<file path="config.mk">
export PLATFORM = asap7
export DESIGN_NAME = serial_tx_scheduler
export DESIGN_NICKNAME = d
export VERILOG_FILES = /design/src/rtl/serial_tx_scheduler.sv
export SDC_FILE = /design/constraint.sdc
export NUM_CORES = 1
export LEC_CHECK = 0
export BUFFER_PORTS_ARGS = -buffer_cell BUFx2_ASAP7_75t_R
export CELL_PAD_IN_SITES_DETAIL_PLACEMENT = 0
export CELL_PAD_IN_SITES_GLOBAL_PLACEMENT = 1
export CORE_ASPECT_RATIO = 1.4
export CORE_UTILIZATION = 38
export CORNER = TC
export CTS_CLUSTER_DIAMETER = 10
export CTS_CLUSTER_SIZE = 24
export DETAILED_ROUTE_END_ITERATION = 8
export PLACE_DENSITY = 0.91
export SYNTH_ARGS = -nofsm -noshare
export SYNTH_HDL_FRONTEND = slang
export SYNTH_SLANG_ARGS = --single-unit
export TNS_END_PERCENT = 1
</file>
<file path="constraint.sdc">
# times in ps, capacitances in fF
create_clock -name clk -period 320 [get_ports clk]
set_input_delay 48 -clock clk [delete_from_list [all_inputs] [get_ports clk]]
set_output_delay 48 -clock clk [all_outputs]
set_load 3 [all_outputs]
</file>
<file path="src/rtl/serial_tx_scheduler.sv">
// Round-robin scheduler that accepts one wide word from one of NREQ requesters
// and streams it out LSB beat first, OUTWIDTH bits per accepted beat.
module serial_tx_scheduler #(
  parameter int NREQ     = 2,
  parameter int INWIDTH  = 256,
  parameter int OUTWIDTH = 8,
  localparam int NB = INWIDTH / OUTWIDTH,
  localparam int LW = $clog2(NB) + 1,
  localparam int SW = (NREQ > 2) ? $clog2(NREQ) : 1
) (
  input  logic                     clk,
  input  logic                     reset,
  input  logic [NREQ-1:0]          req_valid,
  input  logic [NREQ*INWIDTH-1:0]  req_data,
  input  logic [NREQ*LW-1:0]       req_len,
  output logic [NREQ-1:0]          req_ready,
  output logic [OUTWIDTH-1:0]      out_data,
  output logic                     out_valid,
  input  logic                     out_ready,
  output logic                     out_last,
  output logic [SW-1:0]            out_src,
  output logic                     busy
);

  typedef enum logic {IDLE = 1'b0, SEND = 1'b1} state_t;

  state_t             r_state;
  logic [INWIDTH-1:0] r_shift;
  logic [LW-1:0]      r_cnt;
  logic [SW-1:0]      r_src;
  logic [SW-1:0]      r_last_grant;

  logic [NREQ-1:0]    w_grant;
  logic [SW-1:0]      w_win;
  logic [SW-1:0]      w_idx;
  logic               w_any;
  logic [INWIDTH-1:0] w_data;
  logic [LW-1:0]      w_len;
  logic [LW-1:0]      w_len_clamp;

  // Walk the requesters starting just after the last grant, wrapping at NREQ.
  always_comb begin
    w_grant = '0;
    w_win   = '0;
    w_any   = 1'b0;
    w_idx   = r_last_grant;
    for (int k = 0; k < NREQ; k++) begin
      w_idx = (w_idx == SW'(NREQ - 1)) ? '0 : w_idx + SW'(1);
      if (!w_any && req_valid[w_idx]) begin
        w_any = 1'b1;
        w_win = w_idx;
      end
    end
    if (w_any) w_grant[w_win] = 1'b1;
  end

  always_comb begin
    w_data = '0;
    w_len  = '0;
    for (int i = 0; i < NREQ; i++) begin
      if (w_grant[i]) begin
        w_data = req_data[i*INWIDTH +: INWIDTH];
        w_len  = req_len[i*LW +: LW];
      end
    end
  end

  assign w_len_clamp = (w_len > LW'(NB)) ? LW'(NB) : w_len;

  assign req_ready = (reset && r_state == IDLE) ? w_grant : '0;
  assign out_valid = (r_state == SEND);
  assign busy      = (r_state == SEND);
  assign out_last  = (r_state == SEND) && (r_cnt == LW'(1));
  assign out_data  = r_shift[OUTWIDTH-1:0];
  assign out_src   = r_src;

  always_ff @(posedge clk or negedge reset) begin
    if (!reset) begin
      r_state      <= IDLE;
      r_shift      <= '0;
      r_cnt        <= '0;
      r_src        <= '0;
      r_last_grant <= SW'(NREQ - 1);
    end else begin
      case (r_state)
        IDLE: begin
          if (w_any) begin
            r_last_grant <= w_win;
            // Zero-length words are granted but produce no message.
            if (w_len_clamp != '0) begin
              r_shift <= w_data;
              r_cnt   <= w_len_clamp;
              r_src   <= w_win;
              r_state <= SEND;
            end
          end
        end
        SEND: begin
          if (out_ready) begin
            r_cnt <= r_cnt - LW'(1);
            // The final beat is left in place so out_data holds it while idle.
            if (r_cnt == LW'(1)) r_state <= IDLE;
            else                 r_shift <= r_shift >> OUTWIDTH;
          end
        end
        default: r_state <= IDLE;
      endcase
    end
  end

endmodule

</file>
==> reports/metrics.cfg, run 1 <==
[outcome]
status = complete, but fails checks
violations = setup timing

[place]
hpwl_um = 5188
io_buffers = 542
place.gp.congestion = 0.5783
pre_cts_slack_ps = -18.64
dpl_cell_area_um2 = 298.5

[sta]
hold_viol = 0
rsz0062_at_grt = true
skew_ps = 8.871
fin_crit_sh = 1.063
drv_slew = 0
setup_violations = 228
relSlewSlack = 0.3785
fmax_mhz = 2941
worst_slack_ps = -20.06
min_period_ps = 340.1
worst_slew_pin_slew_ps = 198.9

[detailed_routing]
post_drt_wl_per_cell_um = 2.540
via_per_inst = 7.644
ant_nets = 0
routed_wl_um = 7060
drtIter0Drc = 819
num_vias = 21240
drc_errors = 0
drtPass1Iterations = 5

[die]
die_w_um = 23.61
io_pins = 543
die_area_um2 = 761.7
core.rowCount = 111
core_um2 = 645.7
die_h_um = 32.26
initial_core_util = 0.3849

[logic_synthesis]
ys_seq_area_frac = 0.4042
async_flop_share = 1.000
syn_inst = 1812
syn_avg_cell_area_um2 = 0.1372
yosys_most_used_dff = DFFASRHQNx1
synth_seq_cells = 265
yosys.area.top_type_share = 0.4042
ys_warn_count = 1
synth.largest_area_cell = DFFASRHQNx1
syn_area_um2 = 248.5
yosysMostFrequentCell = OA21x2
yosys-top-cells-count = 498 x OA21x2, 265 x DFFASRHQNx1, 263 x INVx1
synthDistinctLibCells = 29
netlist_top_cells_area = DFFASRHQNx1 40%, OA21x2 20%, AO221x1 15%, OR3x1 8.7%, INVx1 4.6%

[global_route]
grt_overflow_total = 0
grt_max_degree = 102
grt_pass1_wl_um = 10640
grt_usage = 0.1063
grt_pass1_vias = 19890

[finish]
area_growth_pct = 24.73
drive_gt1_frac = 0.4732
fin_area_um2 = 310.0
nets = 3083
diodes = 0

[clock_network]
htreeDepth = 1
cts.sinks = 265
cts.clk_slew.worst_paths_ps = 18
numCtsBuffers = 15
cts_tree = built
root_buffer = BUFx8
clk_latency_ps = 87
clockBufferDepth = 3

[worst_setup_path]
rr_worst_depth = 9
criticalPathCategory = register to register
r2r-start = r_last_grant$_DFFE_PN1P_
start_kind = register
worstPathMaxFanout = 54
crit_path_end_kind = register
r2r_slack_ps = -20
r2r_end = r_shift[230]$_DFFE_PN0P_
crit_arrival_ps = 404
critPathRequiredTime_ps = 384

[min_path]
holdPathEnd = busy$_DFF_PN0_
hold_class = input pin to register
hp-start = out_ready
hold_path_depth = 3

[power]
p_leak_uw = 0.2566
pwr_density_cell_nw_per_um2 = 14740
ir_worst_vdd_mv = 6.651

[run]
cap_violations = 0

==> metrics by stage <==
stage	std cells	hold slack (ps)	power [uW]	setup TNS, ps	utilization
global route	2779	1.869	4720	-4347	0.4801
global placement	2713	53.11	3841	-744.6	0.4623
floorplan	2076	21.33	3570	-303.4	-
CTS	2771	0.1123	4547	-37.73	0.4766
detailed placement	2713	52.92	3869	-1349	0.4623
finish	2779	4.986	4568	-1765	0.4801
==> cell families (layout without fill, tap and decap cells) <==
family                 count (synthesis)  in the layout  share of synthesized area
AND/OR/NAND/NOR                      273            273                    0.09680
buffers and inverters                477            958                     0.1213
AO/OA/AOI/OAI                        795            795                     0.3769
XOR/XNOR                               1              1                  0.0006453
flip-flops                           265            265                     0.4042
other                                  1            265                  0.0001760
==> routing by layer <==
| metal | GRT usage | wire [um] | vias up |
|---|---|---|---|
| M6 | 0 | 0 | 2 |
| M4 | 0.03270 | 1010 | 239 |
| M5 | 0.02991 | 320 | 2 |
| M2 | 0.2485 | 2361 | 11300 |
| M3 | 0.2107 | 3363 | 1928 |
| M7 | 0 | 4 | - |
| M1 | - | - | 7775 |
==> worst max path at each step <==
| stage | start | to | slack [ps] | cells after the start |
|---|---|---|---|---|
| 2_1_floorplan | r_cnt[0]$_DFFE_PN0P_ | r_shift[10]$_DFFE_PN0P_ | -2 | 10 |
| 3_3_place_gp | r_last_grant$_DFFE_PN1P_ | r_shift[98]$_DFFE_PN0P_ | -11 | 8 |
| 3_5_place_dp | r_last_grant$_DFFE_PN1P_ | r_shift[109]$_DFFE_PN0P_ | -19 | 8 |
| 4_1_cts | r_last_grant$_DFFE_PN1P_ | req_ready[0] | -12 | 5 |
| 5_1_grt | r_last_grant$_DFFE_PN1P_ | req_ready[0] | -31 | 6 |
| 6_report | r_last_grant$_DFFE_PN1P_ | r_shift[230]$_DFFE_PN0P_ | -20 | 9 |
==> power breakdown <==
part	internal (uW)	switching, uW	leakage [uW]
logic	1250	945	0.197
clock network	319	337	0.00775
registers	1590	123	0.0520
==> flip-flops by register name, summed over array words and instances (netlist names) <==
signal        flops
r_shift         256
busy              1
r_cnt             6
out_src           1
r_last_grant      1
==> what timing repair did <==
| action | 4_1_cts | 5_1_grt |
|---|---|---|
| pin swaps | 6 | 25 |
| gates resized for setup | 25 | 21 |
| setup endpoints to repair | 168 | 266 |
| setup buffers | 4 | 6 |
| cloned | 2 | 2 |
| hold buffers | 32 | 0 |
| hold endpoints to repair | 28 | 0 |
==> layout by cell type, fill, tap and decap left out, drive strengths merged <==
cell and instances:
AO21 5, OA21 498, OR4 1, AND2 2
TIEHI 265, NOR2 4, AND4 3, AO22 9
XOR2 1, AOI211 2, AOI221 2, AOI22 13
CKINVDC 1, AOI21 6, OAI22 8, BUF 690
AO221 250, OA211 2, DFFASRHQN 265, INV 267
OR2 5, AND3 8, NAND2 2, OR3 248
==> area by class of cell <==
cell class              instances  area (um^2)
fillers                      3172        335.7
multi-input cells            1069        118.0
flip-flops and latches        265        100.5
repair buffers                673        56.59
inverters                     265        11.68
tie cells                     265        11.59
well taps                     222        6.474
clock buffers                  17        4.753
clock inverters                 3       0.4957
==> critical path, cell delays in order (launching register included) <==
cell	delay, ps
DFFASRHQNx1	66
AND2x2	32
NOR2x2	21
BUFx6f	23
BUFx6f	17
BUFx6f	31
AO221x1	49
OA21x2	24
OR3x1	18
OA21x2	22
(Power assumes the default switching activity.)
==> run 2: changes to the inputs <==
Settings changed: CORE_UTILIZATION 38 to 25, PLACE_DENSITY 0.91 to 0.69, SKIP_CTS_REPAIR_TIMING set to 1, SKIP_LAST_GASP set to 1.
==> reports/metrics.cfg, run 2 (synthesis results as in run 1) <==
[outcome]
status = complete, but fails checks
violations = setup timing

[place]
hpwl_um = 5838  ; +13%
pre_cts_slack_ps = -32.33  ; -13.69 ps
place.gp.congestion = 0.5579  ; -3.5%
io_buffers = 542  ; unchanged
dpl_cell_area_um2 = 307.1  ; +2.9%

[worst_setup_path]
r2r-start = r_last_grant$_DFFE_PN1P_
crit_path_end_kind = output port
slowest_stage = DFFASRHQNx1
crit_arrival_ps = 305  ; -99 ps
slowest_delay_ps = 61  ; -5 ps
criticalPathCategory = register to output port
critPathRequiredTime_ps = 272  ; -112 ps
worstPathMaxFanout = 8  ; -85%
crit_start = r_last_grant$_DFFE_PN1P_
start_kind = register
cp_cell_sequence = AND2x2 -> NOR2x2 -> BUFx6f -> BUFx12f -> AND3x1 -> BUFx3

[finish]
top_regs = r_shift: 256 flops, r_cnt: 6 flops
final_common_cell = BUFx2
fin_area_um2 = 319.3  ; +3.0%
final_cell_mix = 572 x BUFx2, 498 x OA21x2, 265 x DFFASRHQNx1, 265 x TIEHIx1, 262 x INVx1
diodes = 0  ; unchanged
nets = 3141  ; +1.9%
drive_gt1_frac = 0.4845  ; +0.01131
n_fill_cell = 4705  ; +48%
area_growth_pct = 28.46
regMostFlops = r_shift
largest_reg_flops = 256  ; unchanged

[clock_network]
clk_latency_ps = 91  ; +4 ps
cts.clk_slew.worst_paths_ps = 16  ; -2 ps
cts_tree = built
numCtsBuffers = 17  ; +2
cts.sinks = 265  ; unchanged
clockBufferDepth = 3  ; unchanged
htreeDepth = 1  ; unchanged
root_buffer = BUFx8

[detailed_routing]
drtPass1Iterations = 4  ; -1
post_drt_wl_per_cell_um = 2.693  ; +6.0%
via_per_inst = 7.305  ; -4.4%
drtIter0Drc = 786  ; -4.0%
num_vias = 21620  ; +1.8%
routed_wl_um = 7972  ; +13%
ant_nets = 0  ; unchanged
drc_errors = 0  ; unchanged

[power]
finalPower_uw = 4688  ; +2.6%
ir_worst_vdd_mv = 4.280  ; -36%
p_switching_uw = 1462  ; +4.1%
seqPwrFrac = 0.365  ; -0.010
power.internal_uw = 3225  ; +2.0%
switching_share = 0.3119  ; +0.004410
pwr_density_cell_nw_per_um2 = 14680  ; -0.36%
pwr-share-comb = 0.477  ; -0.004
p_clk_frac = 0.158  ; +0.014
p_leak_uw = 0.2638  ; +2.8%

[min_path]
hold_class = input pin to register
hp-start = out_ready

[sta]
drv_slew = 0  ; unchanged
hold_viol = 0  ; unchanged
min_period_ps = 352.7  ; +12.62 ps
skew_ps = 7.592  ; -1.279 ps
setup_violations = 268  ; +18%
relSlewSlack = 0.2663  ; -0.1122
fmax_mhz = 2835  ; -3.6%
rsz0062_at_grt = true
fin_crit_sh = 1.102  ; +0.03945
worst_slew_pin_slew_ps = 234.8  ; +35.92 ps
worst_slack_ps = -32.68  ; -12.62 ps

[die]
io_pins = 543  ; unchanged
initial_core_util = 0.2529  ; -0.1320
die_h_um = 39.31  ; +22%
die_w_um = 28.65  ; +21%
die_area_um2 = 1126  ; +48%
core_um2 = 982.8  ; +52%
core.rowCount = 137  ; +23%

[global_route]
grt_pass1_vias = 18770  ; -5.6%
grt_usage = 0.07903  ; -0.02731
grt_overflow_total = 0  ; unchanged
grt_pass1_wl_um = 11300  ; +6.2%
grt_max_degree = 85  ; -17%

[run]
cap_violations = 0  ; unchanged

run 2: changes by cell type in the layout (fill, tap and decap cells not counted), sizes merged:
| cell | delta |
|---|---|
| BUF | +56 |
| CKINVDC | +2 |
| INV | +2 |
run 2: final cells by class:
class | count | area [um^2] | area share
inverter | 265 | 11.66 | 0.03653
clock inverter | 7 | 1.575 | 0.004932
tie | 265 | 11.59 | 0.03631
sequential | 265 | 100.5 | 0.3147
tap | 343 | 10.00 | 0.03133
multi-input combinational | 1069 | 117.9 | 0.3693
clock buffer | 17 | 5.016 | 0.01571
timing repair buffer | 729 | 61.06 | 0.1913
run 2: per-layer routing:
| layer | vias up | GRT usage | wire length (um) |
|---|---|---|---|
| M1 | 7893 | - | - |
| M2 | 11910 | 0.1924 | 3059 |
| M5 | 0 | 0.01653 | 274 |
| M3 | 1612 | 0.1509 | 3689 |
| M6 | 0 | 0 | 0 |
| M4 | 212 | 0.02765 | 948 |
| M7 | - | 0 | 0 |
run 2: path summary, 6_finish.rpt:
path,endpoint,slack (ps),cells after the start
hold / removal,busy$_DFF_PN0_,4,3
setup reg to reg,r_shift[91]$_DFFE_PN0P_,-27,9
setup / recovery,req_ready[0],-33,6
min in group asynchronous,r_shift[12]$_DFFE_PN0P_,6,3
hold reg to reg,r_shift[252]$_DFFE_PN0P_,56,1
max in group asynchronous,r_last_grant$_DFFE_PN1P_,219,3
run 2: per-stage QoR:
step | TNS [ps] | util | hold WS, ps | instances
2_1_floorplan | -303.4 | - | 21.33 | 2076
5_1_grt | -8940 | 0.3249 | 0.6240 | 2960
6_report | -5318 | 0.3249 | 4.302 | 2960
3_3_place_gp | -5674 | 0.3125 | 55.22 | 2877
3_5_place_dp | -6919 | 0.3125 | 54.98 | 2877
4_1_cts | -5729 | 0.3192 | -45.71 | 2901
run 2: worst max-delay path, delay by kind of cell, from the launching register on:
family                 cells  cell delay [ps]
buffers and inverters      3               70
flip-flops                 1               61
AND/OR/NAND/NOR            3               77
run 2: power groups by stage:
stage	combinational, uW	clock, uW	sequential (uW)
CTS	2210	754	1710
global placement	2190	0	1730
detailed placement	2200	0	1740
global route	2350	783	1730
finish	2240	741	1710
floorplan	1840	0	1730
